--- src/rtl/ailn_moment_unit.sv ---
// ailn_moment_unit: one-pass first/second moment engine for AILayerNorm.
// It accumulates N signed samples and returns the rounded E[x] and E[x^2]
// behind a valid/ready handshake.
module ailn_moment_unit #(
    parameter int unsigned N      = 8,
    parameter int unsigned DATA_W = 8,
    parameter int unsigned ROUND  = 1
) (
    input  logic                       i_clk,
    input  logic                       i_rstn,
    input  logic                       i_clr,
    input  logic                       i_valid,
    output logic                       o_ready,
    input  logic signed [DATA_W-1:0]   i_x,
    output logic                       o_valid,
    input  logic                       i_ready,
    output logic signed [DATA_W-1:0]   o_ex,
    output logic [2*DATA_W-1:0]        o_ex2
);

    localparam int unsigned S   = $clog2(N);
    localparam int unsigned SW  = DATA_W + S;          // sum accumulator width
    localparam int unsigned PW  = 2*DATA_W - 1;        // square / mean-square width
    localparam int unsigned QW  = PW + S;              // square accumulator width
    localparam int unsigned CW  = S + 1;               // sample counter width
    localparam int unsigned RND = (ROUND != 0) ? (32'd1 << (S - 1)) : 32'd0;

    localparam logic [1:0] ST_IDLE = 2'd0;
    localparam logic [1:0] ST_ACC  = 2'd1;
    localparam logic [1:0] ST_CALC = 2'd2;
    localparam logic [1:0] ST_OUT  = 2'd3;

    logic [1:0]               r_state;
    logic [1:0]               w_state_nxt;
    logic                     r_ready;
    logic                     r_valid;
    logic signed [SW-1:0]     r_sum;
    logic [QW-1:0]            r_sq;
    logic [CW-1:0]            r_cnt;
    logic signed [DATA_W-1:0] r_ex;
    logic [PW-1:0]            r_ex2;

    logic                     w_accept;
    logic                     w_last;
    logic [DATA_W-1:0]        w_mag;
    logic [2*DATA_W-1:0]      w_sq;
    logic signed [SW:0]       w_sum_g;
    logic [QW:0]              w_sq_g;
    logic signed [DATA_W-1:0] w_mean;
    logic [PW-1:0]            w_msq;

    assign w_accept = i_valid && r_ready;
    assign w_last   = (r_cnt == CW'(N - 1));

    // Magnitude is unsigned so the most negative input squares without overflow.
    assign w_mag = i_x[DATA_W-1] ? DATA_W'(-i_x) : DATA_W'(i_x);
    assign w_sq  = (2*DATA_W)'(w_mag) * (2*DATA_W)'(w_mag);

    // Rounding bias is added with one guard bit before the divide-by-N shift.
    assign w_sum_g = (SW+1)'(r_sum) + $signed((SW+1)'(RND));
    assign w_sq_g  = (QW+1)'(r_sq) + (QW+1)'(RND);
    assign w_mean  = DATA_W'(w_sum_g >>> S);
    assign w_msq   = PW'(w_sq_g >> S);

    assign o_ready = r_ready;
    assign o_valid = r_valid;
    assign o_ex    = r_ex;
    assign o_ex2   = {1'b0, r_ex2};

    // State register; o_ready is registered alongside from the next state.
    always_ff @(posedge i_clk or negedge i_rstn) begin
        if (!i_rstn) begin
            r_state <= ST_IDLE;
            r_ready <= 1'b1;
        end else begin
            r_state <= w_state_nxt;
            r_ready <= (w_state_nxt == ST_IDLE) || (w_state_nxt == ST_ACC);
        end
    end

    // Next-state logic; clear overrides everything and returns to IDLE.
    always_comb begin
        w_state_nxt = r_state;
        if (i_clr) begin
            w_state_nxt = ST_IDLE;
        end else begin
            case (r_state)
                ST_IDLE: if (w_accept) w_state_nxt = ST_ACC;
                ST_ACC:  if (w_accept && w_last) w_state_nxt = ST_CALC;
                ST_CALC: w_state_nxt = ST_OUT;
                ST_OUT:  if (i_ready) w_state_nxt = ST_IDLE;
                default: w_state_nxt = ST_IDLE;
            endcase
        end
    end

    // Accumulators and result registers; results are zeroed whenever not valid.
    always_ff @(posedge i_clk or negedge i_rstn) begin
        if (!i_rstn) begin
            r_sum   <= '0;
            r_sq    <= '0;
            r_cnt   <= '0;
            r_ex    <= '0;
            r_ex2   <= '0;
            r_valid <= 1'b0;
        end else if (i_clr) begin
            r_sum   <= '0;
            r_sq    <= '0;
            r_cnt   <= '0;
            r_ex    <= '0;
            r_ex2   <= '0;
            r_valid <= 1'b0;
        end else begin
            case (r_state)
                ST_IDLE: begin
                    if (w_accept) begin
                        r_sum <= SW'(i_x);
                        r_sq  <= QW'(w_sq);
                        r_cnt <= CW'(1);
                    end
                end
                ST_ACC: begin
                    if (w_accept) begin
                        r_sum <= r_sum + SW'(i_x);
                        r_sq  <= r_sq + QW'(w_sq);
                        r_cnt <= r_cnt + CW'(1);
                    end
                end
                ST_CALC: begin
                    r_ex    <= w_mean;
                    r_ex2   <= w_msq;
                    r_valid <= 1'b1;
                    r_sum   <= '0;
                    r_sq    <= '0;
                    r_cnt   <= '0;
                end
                ST_OUT: begin
                    if (i_ready) begin
                        r_ex    <= '0;
                        r_ex2   <= '0;
                        r_valid <= 1'b0;
                    end
                end
                default: begin
                    r_valid <= 1'b0;
                end
            endcase
        end
    end

endmodule

--- config.mk ---
export PLATFORM = asap7
export DESIGN_NAME = ailn_moment_unit
export DESIGN_NICKNAME = d
export VERILOG_FILES = /design/src/rtl/ailn_moment_unit.sv
export SDC_FILE = /design/constraint.sdc
export NUM_CORES = 1
export LEC_CHECK = 0
export ABC_CLOCK_PERIOD_IN_PS = 1820
export BUFFER_PORTS_ARGS = -buffer_cell BUFx4_ASAP7_75t_R
export CAP_MARGIN = 20
export CORE_UTILIZATION = 55
export CORNER = WC
export CTS_CLUSTER_SIZE = 16
export DETAILED_ROUTE_END_ITERATION = 6
export GPL_TIMING_DRIVEN = 1
export PLACE_DENSITY = 0.75
export SKIP_CTS_REPAIR_TIMING = 1
export SYNTH_ARGS = -nofsm -noshare
export SYNTH_HDL_FRONTEND = slang
export SYNTH_SLANG_ARGS = --single-unit
--- constraint.sdc ---
# times in ps, capacitances in fF
create_clock -name i_clk -period 1820 [get_ports i_clk]
set_input_delay 546 -clock i_clk [delete_from_list [all_inputs] [get_ports i_clk]]
set_output_delay 546 -clock i_clk [all_outputs]
set_load 0.5 [all_outputs]
==> summary.txt, run 1 <==
Outcome
  • Status: finished clean

Clock network
  • CTS tree: done
  • Clock Path Buffers: 2
  • CTS Buf Count: 9
  • Clock root cell: BUFx4
  • Clock latency on the worst-skew pair: between 80 and 90 ps
  • Reg clk slew, reported paths: a little under 30 ps
  • CTS H-tree depth: 3
  • CTS Sinks: 60

Power and ir drop
  • Power per Cell Area: ~1500 nW/um^2
  • Power, Total: 0.000149 W
  • Leakage: 1030 nW
  • VDD IR max: roughly 600 uV

Die
  • Overall die height: 14.5 um
  • Die ar.: roughly 210 um^2
  • FP Rows: 46
  • IO Count: 39
  • Placeable Area: between 150 and 200 um^2
  • Die width: approximately 15 um
  • Starting Density: between 50% and 60%

Setup path
  • CP Capture Type: flip-flop
  • Worst EP required: approximately 1900 ps
  • Crit path max fanout: 3
  • Crit Path Class: primary input to flip-flop
  • Crit path DAT: 1806 ps
  • Slowest stage cell on the critical path: FAx1
  • CP most frequent cell: FAx1
  • CP delay by family, top: adder cells
  • Critical Path Max Stage Delay: 101 ps
  • Buf/Inv on CP: 6
  • Worst setup SP type: primary input

Detailed routing
  • Routed vias/inst: 7.41
  • Post-Route WL: roughly 1700 um
  • M4 Routed Length: roughly 140 um
  • WL M3: approximately 920 um
  • Avg WL per Cell: around 1.9 um
  • Routed vias: ~6,500
  • Drt first pass iters: 4
  • M2 Wirelength: about 580 um
  • Uppermost layer routed: M5
  • Initial drt markers: ~160
  • Final ANT Viol Nets: 0
  • DRC viols: 0

Logic synthesis
  • Primary FF master, synth: DFFASRHQNx1
  • Post-Syn Instances: roughly 670
  • Post-synthesis adder-cell area fraction: around 7.6%
  • Netlist cell types: 42
  • Post-synthesis compound-gate area fraction: between 20% and 30%
  • Seq/Total Area, Yosys: 26.4%
  • Simple-gate share of the synthesized area: approximately 22%
  • FFs w/ async S/R, synth: 100%
  • Warnings, synthesis: 1
  • Cell Area, Synth: approximately 86 um^2
  • Mean Syn Cell Area: 0.128 um^2
  • FF+latch count, synth: 60
  • Largest family of logic cells by synthesized area: compound AO/OA/AOI/OAI gates
  • Xor/xnor share of the synthesized area: 8.65%

Global route
  • Gr usage total: 9.84%
  • Largest net degree at the start of global routing: between 60 and 70
  • Number of global-route vias before repair: 5,981
  • First-pass GRT wire length: approximately 2800 um
  • Gr ovfl total: 0

Timing
  • Slew HR: around a quarter
  • Clk_skew: about 7.1 ps
  • RSZ-0062 raised after global routing: false
  • Slew Viols, Final: 0
  • Max Freq: 572 MHz
  • Fin crit share: between 90% and 100%
  • Slew @ Worst Pin: approximately 230 ps
  • Final setup violation count: 0
  • Crit path time final: between 1500 and 2000 ps
  • Final Hold Viols: 0

Placed design
  • DP Area: 94.7 um^2
  • I/O Buffers: 37
  • Final GP Congestion: between 0.5 and 0.6
  • DP HPWL: about 1300 um

Cells and area
  • Final instance area: 96.8 um^2
  • Area growth syn-to-layout: 12.5%
  • Most common cell after layout, fill and taps aside: INVx1
  • Most frequent cells in the layout: INVx1 (75), BUFx2 (62), DFFASRHQNx1 (60), TIEHIx1 (60), NAND2x1 (50)
  • # nets final: around 810
  • Share of cells above drive strength 1: approximately 38%
  • Ant diodes: 0

Run
  • MaxCap Viol Count: 0

Hold path
  • Worst min-delay path class: flip-flop to flip-flop
## Yosys cell counts, drive strengths merged, types with 2 or more instances
master	count	share of area, %
AND2	33	3.4
AND3	17	1.7
AND4	9	1.1
AND5	5	0.68
AO21	36	3.7
AO22	4	0.61
AO221	6	1.0
AO31	9	2.4
AO32	34	4.6
AO33	2	0.34
AOI21	7	0.95
AOI22	3	0.51
AOI221	3	0.71
BUF	74	6.5
DFFASRHQN	60	26
FA	20	4.7
INV	75	3.8
MAJ	19	2.9
NAND2	50	5.1
NAND3	3	0.56
NOR2	23	2.3
OA21	18	2.1
OA211	11	1.5
OA22	10	1.7
OA31	3	0.76
OAI21	11	1.5
OAI22	13	2.2
OR2	22	2.2
OR3	27	2.8
OR4	8	0.95
OR5	6	0.81
XNOR2	31	5.8
XOR2	15	2.8
## path summary, 6_finish.rpt
kind                                      start                    to  slack, ps  cells after the start
max                                      i_x[4]  r_sq[17]$_DFFE_PN0P_         72                     26
min                        r_sum[1]$_DFFE_PN0P_  r_sum[1]$_DFFE_PN0P_         98                      1
max reg2reg                 r_sq[0]$_DFFE_PN0P_  r_sq[17]$_DFFE_PN0P_        786                     21
min reg2reg                r_sum[1]$_DFFE_PN0P_  r_sum[1]$_DFFE_PN0P_         98                      1
max in group asynchronous                i_rstn     o_ready$_DFF_PN1_       1213                      1
min in group asynchronous                i_rstn  r_sq[12]$_DFFE_PN0P_        496                      1
## power breakdown
group,switching [W],internal (W),total (W)
logic,0.0000447,0.0000506,0.0000962
clock network,0.0000103,0.0000142,0.0000245
registers,0.00000545,0.0000226,0.0000282
total,0.0000604,0.0000875,0.000149
## layer usage
metal	vias to the layer above	GRT usage, %
M4	36	1.89
M6	0	0
M2	3623	21.5
M3	371	22.5
M7	-	0
M1	2420	-
M5	0	1.38
## cells by family (layout without fill, tap and decap cells)
group	after synthesis	in the layout
xor+xnor	46	46
other cells	2	61
buf+inv	149	197
compound gates	172	172
fa+ha+maj	39	39
flops	60	60
simple gates	204	204
## area by class of cell
class | count | area [um^2]
multi-input combinational | 461 | 54.4
timing repair buffer | 107 | 9.17
clock buffer | 15 | 1.82
tap | 92 | 2.68
inverter | 75 | 3.28
sequential | 60 | 22.7
fill | 787 | 58.2
tie | 61 | 2.67
## state kept, by name (all words and copies together) (netlist names)
name     count
o_ex         8
o_ready      1
o_valid      1
r_cnt        4
r_ex2       15
r_sq        18
r_state      2
r_sum       11
## metrics by stage
| step | hold WS (ps) | std cells | util, % | setup slack [ps] | setup TNS, ps |
|---|---|---|---|---|---|
| 2_1_floorplan | 91.4 | 731 | - | -121 | -475 |
| 3_3_place_gp | 95.4 | 853 | 61.1 | -70.1 | -255 |
| 3_5_place_dp | 97.6 | 853 | 61.1 | -89.1 | -378 |
| 4_1_cts | 97.4 | 868 | 62.3 | 5.07 | 0 |
| 5_1_grt | 101 | 871 | 62.5 | 30.5 | 0 |
| 6_report | 97.7 | 871 | 62.5 | 71.6 | 0 |
## worst register-to-register path: stages (launching register included)
cell and delay (ps):
DFFASRHQNx1 114, OR3x1 62, FAx1 46, FAx1 53, FAx1 43, INVx1 30, FAx1 37, INVx1 34
FAx1 40, INVx1 39, FAx1 43, INVx1 35, FAx1 61, INVx1 39, AO21x1 42, AO31x2 34
OA31x2 37, AOI221x1 34, AOI221x1 27, OR5x1 76, XOR2x2 51, AND2x2 28
Power figures use the tool's default switching activity.
==> inputs of run 2 (changes only) <==
--- a/config.mk
+++ b/config.mk
@@ -8,8 +8,10 @@
 export ABC_CLOCK_PERIOD_IN_PS = 1820
 export BUFFER_PORTS_ARGS = -buffer_cell BUFx4_ASAP7_75t_R
 export CAP_MARGIN = 20
+export CORE_MARGIN = 2.5
 export CORE_UTILIZATION = 55
 export CORNER = WC
+export CTS_BUF_LIST = BUFx8_ASAP7_75t_R
 export CTS_CLUSTER_SIZE = 16
 export DETAILED_ROUTE_END_ITERATION = 6
 export GPL_TIMING_DRIVEN = 1
==> run 2 against run 1 <==
  * Clock power increased by 16%
  * Sequential power about the same
  * First-iteration DRC count increased by 26%
  * Non-clock buffer count up 3
  * Register-to-register slack better by 18 ps
  * Via count up 1.9%
  * Final cell count unchanged
  * Routed wire length up 5.6%
==> summary.txt, run 2 (synthesis gave the netlist of run 1 again) <==
Die
  • Placeable Area: approximately 150 um^2
  • FP Rows: 45
  • Die ar.: roughly 310 um^2
  • Overall die height: approximately 18 um
  • Die width: 17.5 um
  • Starting Density: a little under three fifths
  • IO Count: 39

Cells and area
  • Ant diodes: 0
  • Util after Layout: ~65%
  • Number of flip-flops in the largest register: 18
  • Biggest register: r_sq
  • Biggest regs: r_sq: 18 flops, r_ex2: 15 flops, r_sum: 11 flops
  • # nets final: about 810
  • Most common cell after layout, fill and taps aside: INVx1
  • Final instance area: just under 100 um^2
  • Most frequent cells in the layout: INVx1 (75), DFFASRHQNx1 (60), TIEHIx1 (60), BUFx2 (60), NAND2x1 (50)
  • Fillers: slightly below 800
  • Area growth syn-to-layout: 13.2%
  • Share of cells above drive strength 1: 37.8%

Detailed routing
  • Initial drt markers: around 200
  • Routed vias/inst: between 7 and 8
  • Routed vias: 6,571
  • Post-Route WL: around 1700 um
  • Drt first pass iters: 4
  • Avg WL per Cell: between 2 and 2.5 um
  • DRC viols: 0
  • Final ANT Viol Nets: 0

Timing
  • Max Freq: around 570 MHz
  • Crit path time final: between 1500 and 2000 ps
  • Slew @ Worst Pin: between 200 and 250 ps
  • Fin crit share: a little over nine tenths
  • RSZ-0062 raised after global routing: false
  • Clk_skew: around 3.3 ps
  • Final Hold Viols: 0
  • Slew Viols, Final: 0
  • Slew HR: around 23%
  • Final setup violation count: 0
  • Final WS setup: roughly 63 ps

Global route
  • Gr ovfl total: 0
  • GR Layer Usage M4: around 2.1%
  • Top Usage Layer GRT: M3
  • M3 usage: 15.2%
  • First-pass GRT wire length: around 2900 um
  • Number of global-route vias before repair: approximately 6,000
  • GR Util M2: about 15%
  • Gr usage total: under 10%
  • Largest net degree at the start of global routing: 61

Setup path
  • CP delay by family, top: adder cells
  • Crit path max fanout: 19
  • Slowest stage cell on the critical path: FAx1
  • Worst setup startpoint: i_x[2]
  • Worst setup SP type: primary input
  • Crit path DAT: ~1800 ps
  • Worst EP required: roughly 1900 ps
  • CP most frequent cell: FAx1
  • Critical Path Max Stage Delay: between 100 and 150 ps
  • Worst r2r src: r_sq[0]$_DFFE_PN0P_
  • Buf/Inv on CP: 9
  • Crit Path Class: primary input to flip-flop
  • CP Capture Type: flip-flop

Power and ir drop
  • Clock power share: ~18%
  • Sw frac: approximately two fifths
  • Power per Cell Area: 1590 nW/um^2
  • VDD IR max: about 650 uV
  • Part of the power in registers: between 10% and 20%
  • Combinational Power Share: 63.5%
  • Sw Pwr: 0.0000618 W
  • Internal cell power: slightly above 0.00009 W
  • Leakage: approximately 1000 nW

Placed design
  • DP HPWL: 1360 um
  • Final GP Congestion: ~0.57
  • Pre-CTS WS: -77.9 ps
  • I/O Buffers: 37
  • DP Area: ~95 um^2

Hold path
  • Worst min-delay path class: flip-flop to flip-flop
  • HP Start: r_sum[1]$_DFFE_PN0P_

Clock network
  • CTS Sinks: 60
  • Clock root cell: BUFx8
  • Reg clk slew, reported paths: about 20 ps
  • CTS Buf Count: 9
  • CTS tree: done
  • CTS H-tree depth: 3
  • Clock Path Buffers: 2
  • Clock latency on the worst-skew pair: between 70 and 80 ps

Outcome
  • Status: finished clean

Run
  • MaxCap Viol Count: 0
## run 2: cell types whose count changed in the layout (fill, tap and decap cells not counted), sizes merged
| cell | delta |
|---|---|
| INV | +2 |
## run 2: worst paths after layout
check / slack, ps / depth (start not counted) / endpoint
setup reg to reg: 803 / 21 / r_sq[17]$_DFFE_PN0P_
setup / recovery: 63 / 27 / r_sq[17]$_DFFE_PN0P_
min in group asynchronous: 513 / 1 / r_sq[12]$_DFFE_PN0P_
hold / removal: 97 / 1 / r_sum[1]$_DFFE_PN0P_
hold reg to reg: 97 / 1 / r_sum[1]$_DFFE_PN0P_
max in group asynchronous: 1198 / 1 / o_ready$_DFF_PN1_
## run 2: cell type report
cell class	count	area, um^2	area share, %
clock inverters	2	0.117	0.120
repair buffers	110	9.43	9.69
clock buffers	12	2.10	2.16
well taps	90	2.62	2.70
inverters	75	3.28	3.37
tie cells	61	2.67	2.74
flip-flops and latches	60	22.7	23.4
multi-input cells	461	54.4	55.9
## run 2: metal layers
| metal | wire, um | up-vias | share of wire [%] |
|---|---|---|---|
| M1 | - | 2426 | - |
| M2 | 585 | 3702 | 33 |
| M3 | 943 | 401 | 54 |
| M4 | 172 | 42 | 9.8 |
| M5 | 48 | 0 | 2.7 |
| M6 | 0 | 0 | 0 |
| M7 | 0 | - | 0 |
## run 2: power by group through the flow
stage | Sequential, W | Combinational (W) | Clock (W)
floorplan | 0.0000263 | 0.0000826 | 0
global placement | 0.0000286 | 0.0000938 | 0
detailed placement | 0.0000287 | 0.0000953 | 0
CTS | 0.0000283 | 0.0000957 | 0.0000286
global route | 0.0000286 | 0.000103 | 0.0000296
finish | 0.0000283 | 0.0000985 | 0.0000284
## run 2: worst register-to-register path: cells and delay by family, from the launching register on
kind	cells	stage delay, ps
fa+ha+maj	7	317
compound gates	5	171
buf+inv	5	171
simple gates	3	165
flops	1	111
xor+xnor	1	51
## run 2: through the flow
step	total power (W)	std cells	TNS, ps	hold slack [ps]
CTS	0.000153	867	-0.638	97.0
finish	0.000155	871	0	97.4
detailed placement	0.000124	853	-318	96.9
global route	0.000161	871	0	101
global placement	0.000122	853	-252	95.4
floorplan	0.000109	731	-475	91.4
==> inputs of run 3 (changes only) <==
--- a/config.mk
+++ b/config.mk
@@ -5,9 +5,7 @@
 export SDC_FILE = /design/constraint.sdc
 export NUM_CORES = 1
 export LEC_CHECK = 0
-export ABC_CLOCK_PERIOD_IN_PS = 1820
 export BUFFER_PORTS_ARGS = -buffer_cell BUFx4_ASAP7_75t_R
-export CAP_MARGIN = 20
 export CORE_MARGIN = 2.5
 export CORE_UTILIZATION = 55
 export CORNER = WC
@@ -16,6 +14,7 @@
 export DETAILED_ROUTE_END_ITERATION = 6
 export GPL_TIMING_DRIVEN = 1
 export PLACE_DENSITY = 0.75
+export RECOVER_POWER = 25
 export SKIP_CTS_REPAIR_TIMING = 1
 export SYNTH_ARGS = -nofsm -noshare
 export SYNTH_HDL_FRONTEND = slang
==> run 3 against run 2 <==
  * The run now ends with max-slew violations unresolved
  * Combinational power about the same
  * Routed wire length about the same
  * Total power barely moved
  * Clock power about the same
  * Setup slack lost 0.45 ps
  * Sequential power barely moved
==> summary.txt, run 3 (synthesis gave the netlist of run 1 again) <==
Detailed routing
  • WL M3: 943 um
  • Initial drt markers: between 200 and 250
  • Drt first pass iters: 4
  • DRC viols: 0
  • M4 Routed Length: 175 um
  • Final ANT Viol Nets: 0
  • M2 Wirelength: ~580 um
  • Routed vias: about 6,600
  • Avg WL per Cell: between 2 and 2.5 um
  • Routed vias/inst: about 7.5
  • Post-Route WL: 1750 um

Timing
  • Hold WS: ~97 ps
  • Fin crit share: 96.6%
  • Final Hold Viols: 0
  • Max Freq: between 500 and 600 MHz
  • Slew @ Worst Pin: 410 ps
  • Clk_skew: ~3.3 ps
  • Final setup violation count: 0
  • RSZ-0062 raised after global routing: false
  • Slew Viols, Final: 61
  • Crit path time final: approximately 1800 ps
  • Slew HR: -28.1%

Placed design
  • Final GP Congestion: ~0.57
  • DP Area: around 95 um^2
  • Dpl cells: roughly 850
  • I/O Buffers: 37
  • DP HPWL: roughly 1400 um

Setup path
  • CP Capture Type: flip-flop
  • Crit Path Class: primary input to flip-flop
  • Reg2reg setup slack: roughly 800 ps
  • Crit path DAT: between 1500 and 2000 ps
  • CP delay by family, top: adder cells
  • Worst EP required: 1863 ps
  • Buf/Inv on CP: 9
  • Worst setup SP type: primary input
  • CP most frequent cell: FAx1
  • Critical Path Max Stage Delay: between 100 and 150 ps
  • Crit path max fanout: 19
  • Slowest stage cell on the critical path: FAx1

Run
  • MaxCap Viol Count: 0

Global route
  • Number of global-route vias before repair: approximately 6,000
  • Gr usage total: a little under 7%
  • Largest net degree at the start of global routing: about 60
  • First-pass GRT wire length: between 2000 and 3000 um
  • Gr ovfl total: 0
  • GR Util M2: 14.6%
  • GR Layer Usage M4: 2.09%
  • Top Usage Layer GRT: M3
  • M3 usage: 15.2%

Power and ir drop
  • Leakage: between 1000 and 1500 nW
  • Internal cell power: just over 0.00009 W
  • Combinational Power Share: 63.5%
  • Power per Cell Area: roughly 1600 nW/um^2
  • Power, Total: about 0.00016 W
  • Clock power share: between 10% and 20%
  • Sw frac: approximately two fifths
  • Part of the power in registers: about 18%
  • Sw Pwr: about 0.00006 W
  • VDD IR max: about 650 uV

Die
  • Overall die height: ~18 um
  • IO Count: 39
  • Placeable Area: 151 um^2
  • Die width: between 15 and 20 um
  • Die ar.: about 310 um^2
  • Starting Density: between 50% and 60%
  • FP Rows: 45

Hold path
  • Worst min-delay path class: flip-flop to flip-flop

Clock network
  • Clock root cell: BUFx8
  • CTS Sinks: 60
  • CTS H-tree depth: 3
  • CTS Buf Count: 9
  • Clock latency on the worst-skew pair: approximately 74 ps
  • CTS tree: done
  • Clock Path Buffers: 2
  • Reg clk slew, reported paths: ~20 ps

Cells and area
  • Share of cells above drive strength 1: approximately 38%
  • Util after Layout: 64.5%
  • Biggest register: r_sq
  • Ant diodes: 0
  • # nets final: 811
  • Final instance area: around 97 um^2
  • Most frequent cells in the layout: INVx1 (75), BUFx2 (61), DFFASRHQNx1 (60), TIEHIx1 (60), NAND2x1 (50)
  • Number of flip-flops in the largest register: 18
  • Biggest regs: r_sq: 18 flops, r_ex2: 15 flops, r_sum: 11 flops
  • Area growth syn-to-layout: 13.2%
  • Layout Cells excl Fill: just under 900
  • Most common cell after layout, fill and taps aside: INVx1

Outcome
  • Status: complete, but fails checks
  • Failing checks: max-slew violations
[run 3: cell count changes in the layout (fill, tap and decap cells not counted)]
cell / previous run / this run
BUFx2: 60 / 61
BUFx4: 37 / 36
[run 3: worst paths after layout]
kind | endpoint | start | cells after the start
setup / recovery | r_sq[17]$_DFFE_PN0P_ | i_x[2] | 27
hold / removal | r_sum[1]$_DFFE_PN0P_ | r_sum[1]$_DFFE_PN0P_ | 1
setup reg to reg | r_sq[17]$_DFFE_PN0P_ | r_sq[0]$_DFFE_PN0P_ | 21
hold reg to reg | r_sum[1]$_DFFE_PN0P_ | r_sum[1]$_DFFE_PN0P_ | 1
max in group asynchronous | o_ready$_DFF_PN1_ | i_rstn | 1
min in group asynchronous | r_sq[12]$_DFFE_PN0P_ | i_rstn | 1
[run 3: power groups by stage]
stage                      Clock, W  Combinational (W)  Sequential [W]
after floorplan                   0          0.0000826       0.0000263
after global placement            0          0.0000938       0.0000286
after detailed placement          0          0.0000953       0.0000287
after CTS                 0.0000286          0.0000957       0.0000283
after global routing      0.0000296           0.000103       0.0000286
final                     0.0000284          0.0000985       0.0000283
[run 3: final cells by class]
class,count,area (um^2)
well taps,90,2.62
multi-input cells,461,54.4
clock inverters,2,0.117
clock buffers,12,2.10
inverters,75,3.28
flip-flops and latches,60,22.7
tie cells,61,2.67
repair buffers,110,9.40
fillers,782,53.6
[run 3: metal layers]
| layer | share of wire (%) | vias up |
|---|---|---|
| M1 | - | 2426 |
| M2 | 33 | 3692 |
| M3 | 54 | 398 |
| M4 | 10 | 42 |
| M5 | 2.7 | 0 |
| M6 | 0 | 0 |
| M7 | 0 | - |
[run 3: stage by stage]
step	TNS (ps)	worst slack (ps)
3_3_place_gp	-252	-69.7
2_1_floorplan	-475	-121
3_5_place_dp	-318	-77.9
4_1_cts	-0.638	-0.638
6_report	0	62.2
5_1_grt	0	16.8
